File: config.mk
export PLATFORM = asap7
export DESIGN_NAME = decoder_scan_n
export DESIGN_NICKNAME = d
export VERILOG_FILES = /design/src/rtl/dec_pkg.sv /design/src/rtl/dwell_timer.sv /design/src/rtl/decoder_scan_n.sv
export SDC_FILE = /design/constraint.sdc
export NUM_CORES = 1
export LEC_CHECK = 0
export BUFFER_PORTS_ARGS = -buffer_cell BUFx2_ASAP7_75t_R
export CAP_MARGIN = 20
export CORE_MARGIN = 1
export CORE_UTILIZATION = 45
export CORNER = TC
export CTS_BUF_LIST = BUFx2_ASAP7_75t_R BUFx4_ASAP7_75t_R BUFx8_ASAP7_75t_R
export DETAILED_ROUTE_END_ITERATION = 16
export PLACE_DENSITY = 0.7
export SLEW_MARGIN = 10
export SYNTH_ARGS = -nofsm -noshare
export SYNTH_HDL_FRONTEND = slang
export SYNTH_SLANG_ARGS = --single-unit
File: constraint.sdc
# times in ps, capacitances in fF
create_clock -name clk -period 400 [get_ports clk]
set_input_delay 40 -clock clk [delete_from_list [all_inputs] [get_ports clk]]
set_output_delay 40 -clock clk [all_outputs]
set_load 0.5 [all_outputs]
File: src/rtl/dec_pkg.sv
`default_nettype none
// ---------------------------------------------------------------------------
// Module  : dec_pkg
// Brief   : Shared state encodings and helpers for the scanning decoders.
// Revision: 1.0 - initial release
// ---------------------------------------------------------------------------
package dec_pkg;

   // Widest address the shared one-hot helper supports.
   localparam int DEC_MAX_N = 8;

   localparam logic [1:0] c_ST_IDLE   = 2'd0;
   localparam logic [1:0] c_ST_DIRECT = 2'd1;
   localparam logic [1:0] c_ST_SCAN   = 2'd2;

   function automatic int cnt_width(input int depth);
      return (depth <= 1) ? 1 : $clog2(depth);
   endfunction

   function automatic logic [(1<<DEC_MAX_N)-1:0] onehot(input logic [DEC_MAX_N-1:0] sel);
      logic [(1<<DEC_MAX_N)-1:0] v;
      v      = '0;
      v[sel] = 1'b1;
      return v;
   endfunction

endpackage
`default_nettype wire

File: src/rtl/dwell_timer.sv
`default_nettype none
// ---------------------------------------------------------------------------
// Module  : dwell_timer
// Brief   : Prescaler that ticks on the last of every DWELL running cycles.
// Revision: 1.0 - initial release
// ---------------------------------------------------------------------------
module dwell_timer
   import dec_pkg::*;
#(
   parameter int DWELL = 4
) (
   input  logic clk,
   input  logic rst_n,
   input  logic i_run,
   input  logic i_clr,
   output logic o_tick
);

   localparam int               c_CW   = cnt_width(DWELL);
   localparam logic [c_CW-1:0]  c_LAST = c_CW'(DWELL - 1);

   logic [c_CW-1:0] r_cnt;

   // Holding run low freezes the count, so a paused scan resumes mid-dwell.
   assign o_tick = i_run && (r_cnt == c_LAST);

   always_ff @(posedge clk or negedge rst_n) begin
      if (!rst_n) begin
         r_cnt <= '0;
      end else if (i_clr || o_tick) begin
         r_cnt <= '0;
      end else if (i_run) begin
         r_cnt <= r_cnt + 1'b1;
      end
   end

endmodule
`default_nettype wire

File: src/rtl/decoder_scan_n.sv
`default_nettype none
// ---------------------------------------------------------------------------
// Module  : decoder_scan_n
// Brief   : Registered N-to-2^N one-hot decoder with enable and auto-scan.
// Revision: 1.0 - initial release
// ---------------------------------------------------------------------------
module decoder_scan_n
   import dec_pkg::*;
#(
   parameter int N          = 3,
   parameter int DWELL      = 4,
   parameter bit ACTIVE_LOW = 1'b0
) (
   input  logic             clk,
   input  logic             rst_n,
   input  logic             i_en,
   input  logic             i_mode,
   input  logic [N-1:0]     i_a,
   output logic [(1<<N)-1:0] o_d,
   output logic [N-1:0]     o_idx,
   output logic             o_wrap
);

   localparam int              c_W   = 1 << N;
   localparam logic [c_W-1:0]  c_POL = {c_W{ACTIVE_LOW}};

   logic [1:0]           r_state;
   logic [1:0]           w_state_nxt;
   logic [N-1:0]         r_idx;
   logic [N-1:0]         w_idx_nxt;
   logic [c_W-1:0]       r_d;
   logic [c_W-1:0]       w_onehot;
   logic                 r_wrap;
   logic                 w_wrap_nxt;
   logic                 w_tick;
   logic [DEC_MAX_N-1:0] w_sel_ext;

   // The action taken on an edge follows the inputs seen at that edge.
   always_comb begin
      if (!i_en) begin
         w_state_nxt = c_ST_IDLE;
      end else if (i_mode) begin
         w_state_nxt = c_ST_SCAN;
      end else begin
         w_state_nxt = c_ST_DIRECT;
      end
   end

   dwell_timer #(
      .DWELL (DWELL)
   ) u_dwell (
      .clk    (clk),
      .rst_n  (rst_n),
      .i_run  (w_state_nxt == c_ST_SCAN),
      .i_clr  (w_state_nxt == c_ST_DIRECT),
      .o_tick (w_tick)
   );

   always_comb begin
      w_idx_nxt = r_idx;
      case (w_state_nxt)
         c_ST_DIRECT: w_idx_nxt = i_a;
         c_ST_SCAN:   if (w_tick) w_idx_nxt = r_idx + 1'b1;
         default:     w_idx_nxt = r_idx;
      endcase
   end

   assign w_wrap_nxt = w_tick && (r_idx == {N{1'b1}});

   always_comb begin
      w_sel_ext         = '0;
      w_sel_ext[N-1:0]  = w_idx_nxt;
   end

   assign w_onehot = c_W'(onehot(w_sel_ext));

   always_ff @(posedge clk or negedge rst_n) begin
      if (!rst_n) begin
         r_state <= c_ST_IDLE;
         r_idx   <= '0;
         r_d     <= '0;
         r_wrap  <= 1'b0;
      end else begin
         r_state <= w_state_nxt;
         r_idx   <= w_idx_nxt;
         r_d     <= (w_state_nxt == c_ST_IDLE) ? '0 : w_onehot;
         r_wrap  <= w_wrap_nxt;
      end
   end

   // Polarity is applied after the register so reset yields the inactive level.
   assign o_d    = r_d ^ c_POL;
   assign o_idx  = r_idx;
   assign o_wrap = r_wrap;

   always @(posedge clk) begin
      if (rst_n && (r_state != c_ST_IDLE)) assert ($onehot(r_d));
   end

endmodule
`default_nettype wire

Yosys cells after proc, flatten, opt, wreduce, memory -nomap -nowiden
Index checks and enable logic that the tools add are counted.
{"block": "totals", "inputBits": 7, "regBits": 14}
{"block": "classes", "magnitude_cmp": 2, "n_eq_ne": 4, "mux": 9, "n_reduce_logical": 6, "add_sub_neg": 2}
{"cell": "< comparator 3 x 9 -> 1 bit (second input constant)", "count": 1}
{"cell": "two-way mux 2 bit", "count": 4}
{"cell": "two-way mux 8 bit", "count": 1}
{"cell": "one-hot mux 3 bit (2 select lines)", "count": 1}
{"cell": "equality test 2 bit (second input constant)", "count": 2}
{"cell": "adder 3 x 1 -> 3 bit (second input constant)", "count": 1}
{"cell": "demux 1 bit (select 3 bit)", "count": 1}
{"cell": "equality test 3 bit (second input constant)", "count": 1}
{"cell": ">= comparator 3 x 1 -> 1 bit (second input constant)", "count": 1}
{"cell": "logical AND 1 bit", "count": 3}
{"cell": "two-way mux 3 bit", "count": 1}
{"cell": "adder 2 x 1 -> 2 bit (second input constant)", "count": 1}
{"cell": "equality test 2 x 1 -> 1 bit (second input constant)", "count": 1}
{"cell": "zero test 2 bit", "count": 1}
{"cell": "nonzero test 2 bit", "count": 1}
{"cell": "logical OR 1 bit", "count": 1}
{"cell": "two-way mux 1 bit", "count": 1}

Logic depth before layout (Yosys ltp)
Gate-level depths: netlist of the first run.
{"block": "logic_depth", "word_depth": 11, "depth_mapped": 5, "ltp_nobuf": 5}

Cells and area by module
From an unflattened synthesis of the first run, not the netlist that was laid out.
{"block": "unflattened", "hier_cells": 80, "area_unflattened_um2": 11.518}
{"mod": "decoder_scan_n", "n_inst": 1, "area_per_inst_um2": 9.710, "cells_each": 69}
{"mod": "dwell_timer", "n_inst": 1, "area_per_inst_um2": 1.808, "cells_each": 11}

Worst setup path before layout of the first run
No wires, ideal clock.
{"block": "synth_path", "path_type": "register to register", "from": "register r_idx[0], in the netlist o_idx[0]", "to": "register r_d[4], in the netlist o_d[4]", "path_slack_ps": 153.7, "setup_time_ps": 20.6, "path_buffers": 0, "arrival_time_ps": 225.7, "stages_incl_launch_ff": 6, "cell_sequence": "DFFASRHQNx1 OR3x1 OA31x2 OR4x2 INVx5 AND3x2"}
{"block": "synth_between", "elab_chain_cells": 8, "elab_cells_between_ends": 9, "classes_between": "1 x add/sub; 2 x order compare; 5 x mux; 1 x reduce/logical"}
{"item": "start, declared", "line_no": "decoder_scan_n.sv:29", "rtl": "logic [N-1:0] r_idx;"}
{"item": "start signal, assigned", "line_no": "decoder_scan_n.sv:85", "rtl": "r_idx <= w_idx_nxt;"}
{"item": "adder 3 x 1 -> 3 bit (*)", "line_no": "decoder_scan_n.sv:63", "rtl": "c_ST_SCAN: if (w_tick) w_idx_nxt = r_idx + 1'b1;"}
{"item": "two-way mux 3 bit (*)", "line_no": "decoder_scan_n.sv:63"}
{"item": "one-hot mux 3 bit (2 select lines) (*)", "line_no": "decoder_scan_n.sv:61", "rtl": "case (w_state_nxt)"}
{"item": "net w_idx_nxt[2]", "line_no": "decoder_scan_n.sv:30", "rtl": "logic [N-1:0] w_idx_nxt;"}
{"item": "< comparator 3 x 9 -> 1 bit (implied by the code) or >= comparator 3 x 1 -> 1 bit (tied branches)", "line_no": "dec_pkg.sv:23", "rtl": "v[sel] = 1'b1;"}
{"item": "logical AND 1 bit (implied by the code)", "line_no": "dec_pkg.sv:23"}
{"item": "two-way mux 1 bit (implied by the code)", "line_no": "dec_pkg.sv:23"}
{"item": "demux 1 bit (select 3 bit) (*)", "line_no": "dec_pkg.sv:23"}
{"item": "two-way mux 8 bit (*)", "line_no": "decoder_scan_n.sv:86", "rtl": "r_d <= (w_state_nxt == c_ST_IDLE) ? '0 : w_onehot;"}
{"item": "end signal, assigned", "line_no": "decoder_scan_n.sv:86"}
{"item": "end, declared", "line_no": "decoder_scan_n.sv:31", "rtl": "logic [c_W-1:0] r_d;"}
Mark *: on every way through the listed nets, which the timed path passes. The rest lies on a longest branch.
A chain may end at the register's enable or synchronous reset.

Worst setup path in the final report of the first run
{"block": "layout_path", "from": "register u_dwell.r_cnt[0]", "to": "register r_d[4], in the netlist o_d[4]"}
{"block": "layout_between", "elab_chain_cells": 9, "elab_cells_between_ends": 10, "classes_between": "2 x order compare; 1 x eq/ne; 5 x mux; 2 x reduce/logical"}
{"item": "start, declared", "line_no": "dwell_timer.sv:22", "rtl": "logic [c_CW-1:0] r_cnt;"}
{"item": "start signal, assigned", "line_no": "dwell_timer.sv:33", "rtl": "r_cnt <= r_cnt + 1'b1;"}
{"item": "equality test 2 bit (*)", "line_no": "dwell_timer.sv:25", "rtl": "assign o_tick = i_run && (r_cnt == c_LAST);"}
{"item": "logical AND 1 bit (*)", "line_no": "dwell_timer.sv:25"}
{"item": "two-way mux 3 bit (*)", "line_no": "decoder_scan_n.sv:63"}
{"item": "one-hot mux 3 bit (2 select lines) (*)", "line_no": "decoder_scan_n.sv:61"}
{"item": "net w_idx_nxt[2]", "line_no": "decoder_scan_n.sv:30"}
{"item": "< comparator 3 x 9 -> 1 bit (implied by the code) or >= comparator 3 x 1 -> 1 bit (tied branches)", "line_no": "dec_pkg.sv:23"}
{"item": "logical AND 1 bit (implied by the code)", "line_no": "dec_pkg.sv:23"}
{"item": "two-way mux 1 bit (implied by the code)", "line_no": "dec_pkg.sv:23"}
{"item": "demux 1 bit (select 3 bit) (*)", "line_no": "dec_pkg.sv:23"}
{"item": "two-way mux 8 bit (*)", "line_no": "decoder_scan_n.sv:86"}
Marked as above.

==> results of run 1 <==
## cell families after synthesis
logic type      count (synthesis)  share of synthesized area (%)
simple gates                   23                           23.3
buf+inv                        19                           9.46
flops                          14                           54.7
compound gates                 10                           12.2
other cells                     1                          0.450
## critical path, stage by stage (launching register included)
cell and delay (ps):
DFFASRHQNx1 80, OR3x1 42, OA31x2 25, OR4x2 53, INVx5 13, AND3x2 29
## layout by cell type, fill, tap and decap left out
cell         count
INVx2            2
OR4x2            1
AND2x2           3
AND3x1           5
TIEHIx1         14
DFFASRHQNx1     14
INVx1           16
NOR2x1           1
AO21x1           4
AOI211x1         1
AND4x2           1
NAND2x1          1
OA31x2           1
INVx5            1
AND3x2           8
BUFx2           22
NOR3x1           1
AOI21x1          1
OR3x1            2
OA21x2           2
BUFx8            1
OAI21x1          1
## routing by layer
layer | up-vias | global-route usage, %
M1 | 270 | -
M2 | 370 | 10.2
M3 | 47 | 9.96
M4 | 13 | 2.94
M5 | 0 | 3.01
M6 | 0 | 0
M7 | - | 0
## state kept, by name, summed over array words and instances, names as in the netlist
signal         count
o_d                8
u_dwell.r_cnt      2
o_idx              3
o_wrap             1
## per-stage QoR
step	utilization (%)	cell area (sq um)	instances	setup WS, ps
3_3_place_gp	63.2	12.5	130	146
3_5_place_dp	63.2	12.5	130	143
5_1_grt	65.5	13.0	135	134
4_1_cts	65.5	13.0	135	140
6_report	65.5	13.0	135	139
2_1_floorplan	-	10.3	80	154
## power by group
group	switching (mW)	internal, mW	leakage [nW]
Sequential	0.00354	0.0329	2.18
Clock	0.0131	0.0160	0.443
Combinational	0.0124	0.0105	5.61
## area by class of cell
type	instances	area (sq um)	area share [%]
sequential	14	5.31	40.9
multi-input combinational	33	3.44	26.5
timing repair buffer	19	1.39	10.7
tap	32	0.933	7.18
inverter	19	0.919	7.07
tie	14	0.612	4.71
clock buffer	4	0.394	3.03
## worst max-delay path by stage
stage	start	end	slack (ps)	cells past startpoint
global route	u_dwell.r_cnt[0]$_DFFE_PN0P_	o_d[4]$_DFF_PN0_	134	5
global placement	u_dwell.r_cnt[0]$_DFFE_PN0P_	o_d[4]$_DFF_PN0_	146	5
floorplan	o_idx[0]$_DFF_PN0_	o_d[4]$_DFF_PN0_	154	5
finish	u_dwell.r_cnt[0]$_DFFE_PN0P_	o_d[4]$_DFF_PN0_	139	5
CTS	u_dwell.r_cnt[0]$_DFFE_PN0P_	o_d[4]$_DFF_PN0_	140	5
detailed placement	u_dwell.r_cnt[0]$_DFFE_PN0P_	o_d[4]$_DFF_PN0_	143	5
## timing repair
item,CTS,global route
hold buffers,1,0
endpoints found under the setup margin,0,0
setup buffers,0,0
hold endpoints to repair,14,0
==> results.ini, run 1 <==
[clock_tree]
cts_resized = 0
insertion_delay_ps = 42
clkTransAtPathRegs_ps = 25
cts.path.max_buffers = 2
cts_root_buf = BUFx2
cts_buffers = 3
htree_levels = 1
cts_tree = built
clock_sinks = 14

[synth]
synth_top_area_share_pct = 54.7
synth_cells = 67
ys_ff_latch = 14
syn_avg_cell_area_sq_um = 0.145
synthFlopType = DFFASRHQNx1
ys_seq_area_share_pct = 54.7
ys_types = 20
ys_async_sr_fraction_pct = 100
synth_commonest_cells = INVx1 (16), DFFASRHQNx1 (14), AND3x2 (8)
synth_area_sq_um = 9.71
yosysWarnings = 1
yosysMostFrequentCell = INVx1
synth_top_cell_by_area = DFFASRHQNx1
synth_area_leaders = DFFASRHQNx1 (55%), AND3x2 (8.4%), INVx1 (7.2%), AND3x1 (4.5%), AO21x1 (3.6%)

[cells_and_area]
areaGrowthSynthToFinish_pct = 33.8
n_antenna_cell = 0
fill_cells = 119
drive_gt1_share_pct = 40.8
nets = 111

[detailed_routing]
drtIter0Drc = 11
dr.pass1.iters = 2
drc_errors = 0
via_per_inst = 5.19
top_layer = M5
m2Wirelength_um = 57
antenna_left = 0
totalWireLength_um = 168
dr_wl_m4_um = 20
route.m3.wl_um = 79
vias = 700
routedWlPerCell_um = 1.24

[pwr]
p_leak_nw = 8.24
vdd_drop_max_mv = 2.10
pwr_density_cell_nw_per_um2 = 6810
finalPower_mw = 0.0884

[sta]
rsz0062_at_grt = false
min_period_ps = 261
setup_violations = 0
relSlewSlack_pct = 79.5
hold_viol = 0
tns_ps = 0
hold_slack_ps = 11.8
finalCritPeriodShare_pct = 65.3
final_max_slew_viol_count = 0
worst_slew_pin_slew_ps = 65.6
fmax_mhz = 3830
clock_skew_ps = 2.78

[global_route]
grt_pass1_wl_um = 285
grt_usage_pct = 5.26
grt_max_degree = 15
overflow = 0
grt_pass1_vias = 683

[floorplanning]
die_w_um = 6.65
coreArea_sq_um = 19.8
die_y_um = 6.65
dieArea_sq_um = 44.2
start_util_pct = 49.0
rows = 16
io_pins = 19

[setup_path]
worst-path-max-fanout = 5
r2r_slack_ps = 139
reg2reg_from = u_dwell.r_cnt[0]$_DFFE_PN0P_
required_ps = 425
arrival_ps = 287
worstSetupEndpointType = flop
critPathKind = flop to flop
cp-start-kind = flop
regToRegEndpoint = o_d[4]$_DFF_PN0_
ff2ff_path_depth = 5

[outcome]
status = finished clean

[placement]
place_congestion = 0.474
portBuffers = 18
dpl.hpwl_um = 136

[job]
max_cap_viol_count = 0

[worst_hold_path]
hp-class = input pin to asynchronous set/reset pin

(Power assumes the default switching activity.)
==> inputs of run 2 (changes only) <==
Settings changed: PLACE_DENSITY 0.7 to 0.73.
Clock period 400 ps to 220 ps, I/O delays scaled along.
==> run 2 against run 1 <==
The flow now finishes with violations (setup timing); cell count increased by 6.7%; combinational power increased by 120%; via count unchanged; register-to-register slack got worse by 170 ps; total power increased by 93%; largest power group unchanged.
==> results.ini, run 2 (synthesis gave the netlist of run 1 again) <==
[outcome]
status = finished with violations
violations = setup timing

[clock_tree]
cts_tree = built
cts_resized = 0
clock_sinks = 14
insertion_delay_ps = 42
cts_buffers = 3
cts.path.max_buffers = 2
cts_root_buf = BUFx2
htree_levels = 1
clkTransAtPathRegs_ps = 26

[global_route]
grt_max_degree = 15
grt_pass1_wl_um = 304
overflow = 0
grt_pass1_vias = 707
grt_usage_pct = 5.67

[floorplanning]
dieArea_sq_um = 44.2
rows = 16
coreArea_sq_um = 19.8
start_util_pct = 49.0
die_y_um = 6.65
io_pins = 19
die_w_um = 6.65

[sta]
worst_slew_pin_slew_ps = 62.7
fin_ws_ps = -28.9
rsz0062_at_grt = true
fmax_mhz = 4020
hold_viol = 0
finalCritPeriodShare_pct = 113
final_max_slew_viol_count = 0
min_period_ps = 249
relSlewSlack_pct = 80.4
setup_violations = 10
clock_skew_ps = 2.78

[cells_and_area]
fin_util_pct = 69.4
fill_cells = 124
nets = 120
mostFrequentLayoutCell = BUFx2
fin_cells = 144
finish.instance_area_sq_um = 13.8
n_antenna_cell = 0
areaGrowthSynthToFinish_pct = 41.7
multiInputGateArea_sq_um = 3.44
largest_register_ffs = 8
seq_area_sq_um = 5.31
mostFrequentLayoutCells = BUFx2 (23), INVx1 (16), DFFASRHQNx1 (14), TIEHIx1 (14)
drive_gt1_share_pct = 45.5

[setup_path]
crit_path_top_delay_cell = DFFASRHQNx1
critPathKind = flop to flop
worst-path-max-fanout = 5
arrival_ps = 275
cp_top_family = simple AND/OR/NAND/NOR gates
required_ps = 246
worstSetupEndpointType = flop
cp-start-kind = flop
r2r_slack_ps = -29
cpPeakStageDelay_ps = 77
crit_buf_inv = 1
path_cells = OR3x1, OA31x2, OR4x2, INVx5, AND3x2

[pwr]
vdd_drop_max_mv = 4.13
p_leak_nw = 9.19
finalPower_mw = 0.170
pwr_density_cell_nw_per_um2 = 12400

[placement]
portBuffers = 18
placedCellCount = 135
dpl.hpwl_um = 138
placed_area_sq_um = 13.0
place_congestion = 0.459

[detailed_routing]
via_per_inst = 4.86
drc_errors = 0
totalWireLength_um = 178
m2Wirelength_um = 61
antenna_left = 0
dr_wl_m4_um = 18
route.m3.wl_um = 88
vias = 700
drtIter0Drc = 20
routedWlPerCell_um = 1.24
dr.pass1.iters = 3

[worst_hold_path]
hp-class = input pin to flop

[job]
max_cap_viol_count = 0

-- run 2: cell count changes in the layout (fill, tap and decap cells not counted), sizes merged --
cell / delta
BUF: +9
-- run 2: what timing repair did --
| action | 4_1_cts | 5_1_grt |
|---|---|---|
| hold buffers | 2 | 0 |
| pin swaps | 0 | 2 |
| setup buffers | 2 | 1 |
| hold endpoints to repair | 14 | 0 |
| endpoints found under the setup margin | 10 | 10 |
-- run 2: area by class of cell --
type | count | share of cell area, %
Clock buffer | 4 | 2.86
Multi-Input combinational cell | 33 | 25.0
Tie cell | 14 | 4.45
Tap cell | 32 | 6.78
Sequential cell | 14 | 38.6
Timing Repair Buffer | 28 | 15.7
Inverter | 19 | 6.67
-- run 2: layer usage --
layer	track usage, %	share of wire [%]
M7	0	0
M6	0	0
M5	3.31	4.5
M4	2.55	10
M3	10.9	49
M2	11.3	34
-- run 2: where the power goes --
group	switching [mW]	leakage (nW)	internal, mW
clock network	0.0243	0.443	0.0291
logic	0.0252	6.56	0.0263
registers	0.00574	2.18	0.0598
total	0.0552	9.19	0.115
-- run 2: stage by stage --
step	setup slack, ps	setup TNS, ps	hold WS, ps
after floorplan	-26.2	-112	0.837
after global placement	-26.7	-182	29.2
after detailed placement	-28.3	-198	29.6
after CTS	-27.8	-185	8.45
after global routing	-33.5	-271	7.11
final	-28.9	-208	8.47
-- run 2: final timing paths --
kind,to,from,depth (start not counted)
max in group asynchronous,o_d[0]$_DFF_PN0_,rst_n,3
worst max-delay path,o_d[6]$_DFF_PN0_,u_dwell.r_cnt[0]$_DFFE_PN0P_,5
worst min-delay path,u_dwell.r_cnt[0]$_DFFE_PN0P_,i_en,2
min in group asynchronous,o_idx[2]$_DFF_PN0_,rst_n,3
worst max register to register,o_d[6]$_DFF_PN0_,u_dwell.r_cnt[0]$_DFFE_PN0P_,5
worst min register to register,o_wrap$_DFF_PN0_,o_idx[2]$_DFF_PN0_,2
==> inputs of run 3 (changes only) <==
Settings changed: MAX_ROUTING_LAYER set to M5.
==> run 3 against run 2 <==
The flow still finishes with violations (setup timing); global-route usage is 1.7 points higher; cell count stayed put; wire length decreased by 1.1%; maximum frequency about the same; combinational power barely moved; sequential cell count stayed put; first-iteration DRC count shrank 15%; non-clock buffer count unchanged; clock power barely moved; via count increased by 0.29%; total power about the same; clock-buffer cell count unchanged; largest power group unchanged.
==> results.ini, run 3 (synthesis gave the netlist of run 1 again) <==
[outcome]
status = finished with violations
violations = setup timing

[sta]
fin_ws_ps = -28.8
finalCritPeriodShare_pct = 113
hold_viol = 0
hold_slack_ps = 8.53
rsz0062_at_grt = true
clock_skew_ps = 2.74
setup_violations = 10
relSlewSlack_pct = 80.5
fmax_mhz = 4020
min_period_ps = 249
worst_slew_pin_slew_ps = 62.4
final_max_slew_viol_count = 0

[global_route]
grt_usage_pct = 7.41
grt_pass1_wl_um = 303
overflow = 0
grt_max_degree = 15
grt_pass1_vias = 707

[pwr]
vdd_drop_max_mv = 4.12
finalPower_mw = 0.170
p_leak_nw = 9.19
pwr_density_cell_nw_per_um2 = 12400

[cells_and_area]
mostFrequentLayoutCell = BUFx2
areaGrowthSynthToFinish_pct = 41.7
nets = 120
drive_gt1_share_pct = 45.5
largest_register_ffs = 8
mostFrequentLayoutCells = BUFx2 (23), INVx1 (16), DFFASRHQNx1 (14), TIEHIx1 (14)
n_antenna_cell = 0

[floorplanning]
dieArea_sq_um = 44.2
rows = 16
die_y_um = 6.65
io_pins = 19
start_util_pct = 49.0
die_w_um = 6.65
coreArea_sq_um = 19.8

[placement]
place_congestion = 0.497
dpl.hpwl_um = 138
portBuffers = 18
place_ws_ps = -28.3

[clock_tree]
cts_resized = 0
clkTransAtPathRegs_ps = 26
cts_tree = built
clock_sinks = 14
cts_root_buf = BUFx2
cts.path.max_buffers = 2
insertion_delay_ps = 42
cts_buffers = 3
htree_levels = 1

[setup_path]
crit_buf_inv = 1
worst-path-max-fanout = 5
ff2ff_path_depth = 5
worstSetupEndpointType = flop
required_ps = 246
path_depth = 5
critPathKind = flop to flop
crit_path_top_delay_cell = DFFASRHQNx1
cp_top_family = simple AND/OR/NAND/NOR gates
path_cells = OR3x1, OA31x2, OR4x2, INVx5, AND3x2
worstSetupStartpoint = u_dwell.r_cnt[0]$_DFFE_PN0P_
arrival_ps = 275
cp-start-kind = flop
reg2reg_from = u_dwell.r_cnt[0]$_DFFE_PN0P_
cpPeakStageDelay_ps = 77

[detailed_routing]
antenna_left = 0
routedWlPerCell_um = 1.22
drtIter0Drc = 17
drc_errors = 0
vias = 702
via_per_inst = 4.88
totalWireLength_um = 176
dr.pass1.iters = 3

[job]
max_cap_viol_count = 0

[worst_hold_path]
min_path_cells = 2
hp-class = input pin to flop
min_from = i_en

run 3: cell counts in the layout (fill, tap and decap cells not counted):
Identical to the previous run, type by type.
run 3: stage by stage:
stage / util (%) / instances / area (sq um) / TNS (ps)
after global placement: 65.4 / 135 / 13.0 / -182
after global routing: 69.4 / 144 / 13.8 / -271
after CTS: 69.0 / 143 / 13.7 / -186
after detailed placement: 65.4 / 135 / 13.0 / -199
after floorplan: - / 80 / 10.3 / -112
final: 69.4 / 144 / 13.8 / -208
run 3: per-layer routing:
| layer | part of all wire, % | global-route usage [%] | wire [um] |
|---|---|---|---|
| M2 | 38 | 11.8 | 66 |
| M5 | 5.7 | 3.51 | 10 |
| M7 | 0 | - | 0 |
| M3 | 49 | 10.8 | 86 |
| M4 | 8.0 | 1.86 | 14 |
| M6 | 0 | - | 0 |
run 3: layout make-up:
type | instances | area (sq um)
clock buffers | 4 | 0.394
multi-input cells | 33 | 3.44
fillers | 124 | 6.07
inverters | 19 | 0.919
tie cells | 14 | 0.612
repair buffers | 28 | 2.16
well taps | 32 | 0.933
flip-flops and latches | 14 | 5.31
run 3: worst paths after layout:
| path | end | slack (ps) |
|---|---|---|
| worst max-delay path | o_d[6]$_DFF_PN0_ | -29 |
| worst min register to register | o_wrap$_DFF_PN0_ | 75 |
| worst max register to register | o_d[6]$_DFF_PN0_ | -29 |
| min in group asynchronous | o_idx[2]$_DFF_PN0_ | 9 |
| worst min-delay path | u_dwell.r_cnt[0]$_DFFE_PN0P_ | 9 |
| max in group asynchronous | o_d[0]$_DFF_PN0_ | 191 |
run 3: power breakdown:
group          switching (mW)  total, mW  internal, mW  leakage [nW]
combinational          0.0251     0.0514        0.0263          6.56
clock                  0.0243     0.0534        0.0291         0.443
sequential            0.00574     0.0655        0.0598          2.18
run 3: repair_timing:
item,in CTS,in global routing
setup buffers,2,1
hold buffers,2,0
pin swaps,0,2
cloned,0,0
endpoints found under the setup margin,10,10
endpoints found under the hold margin,14,0
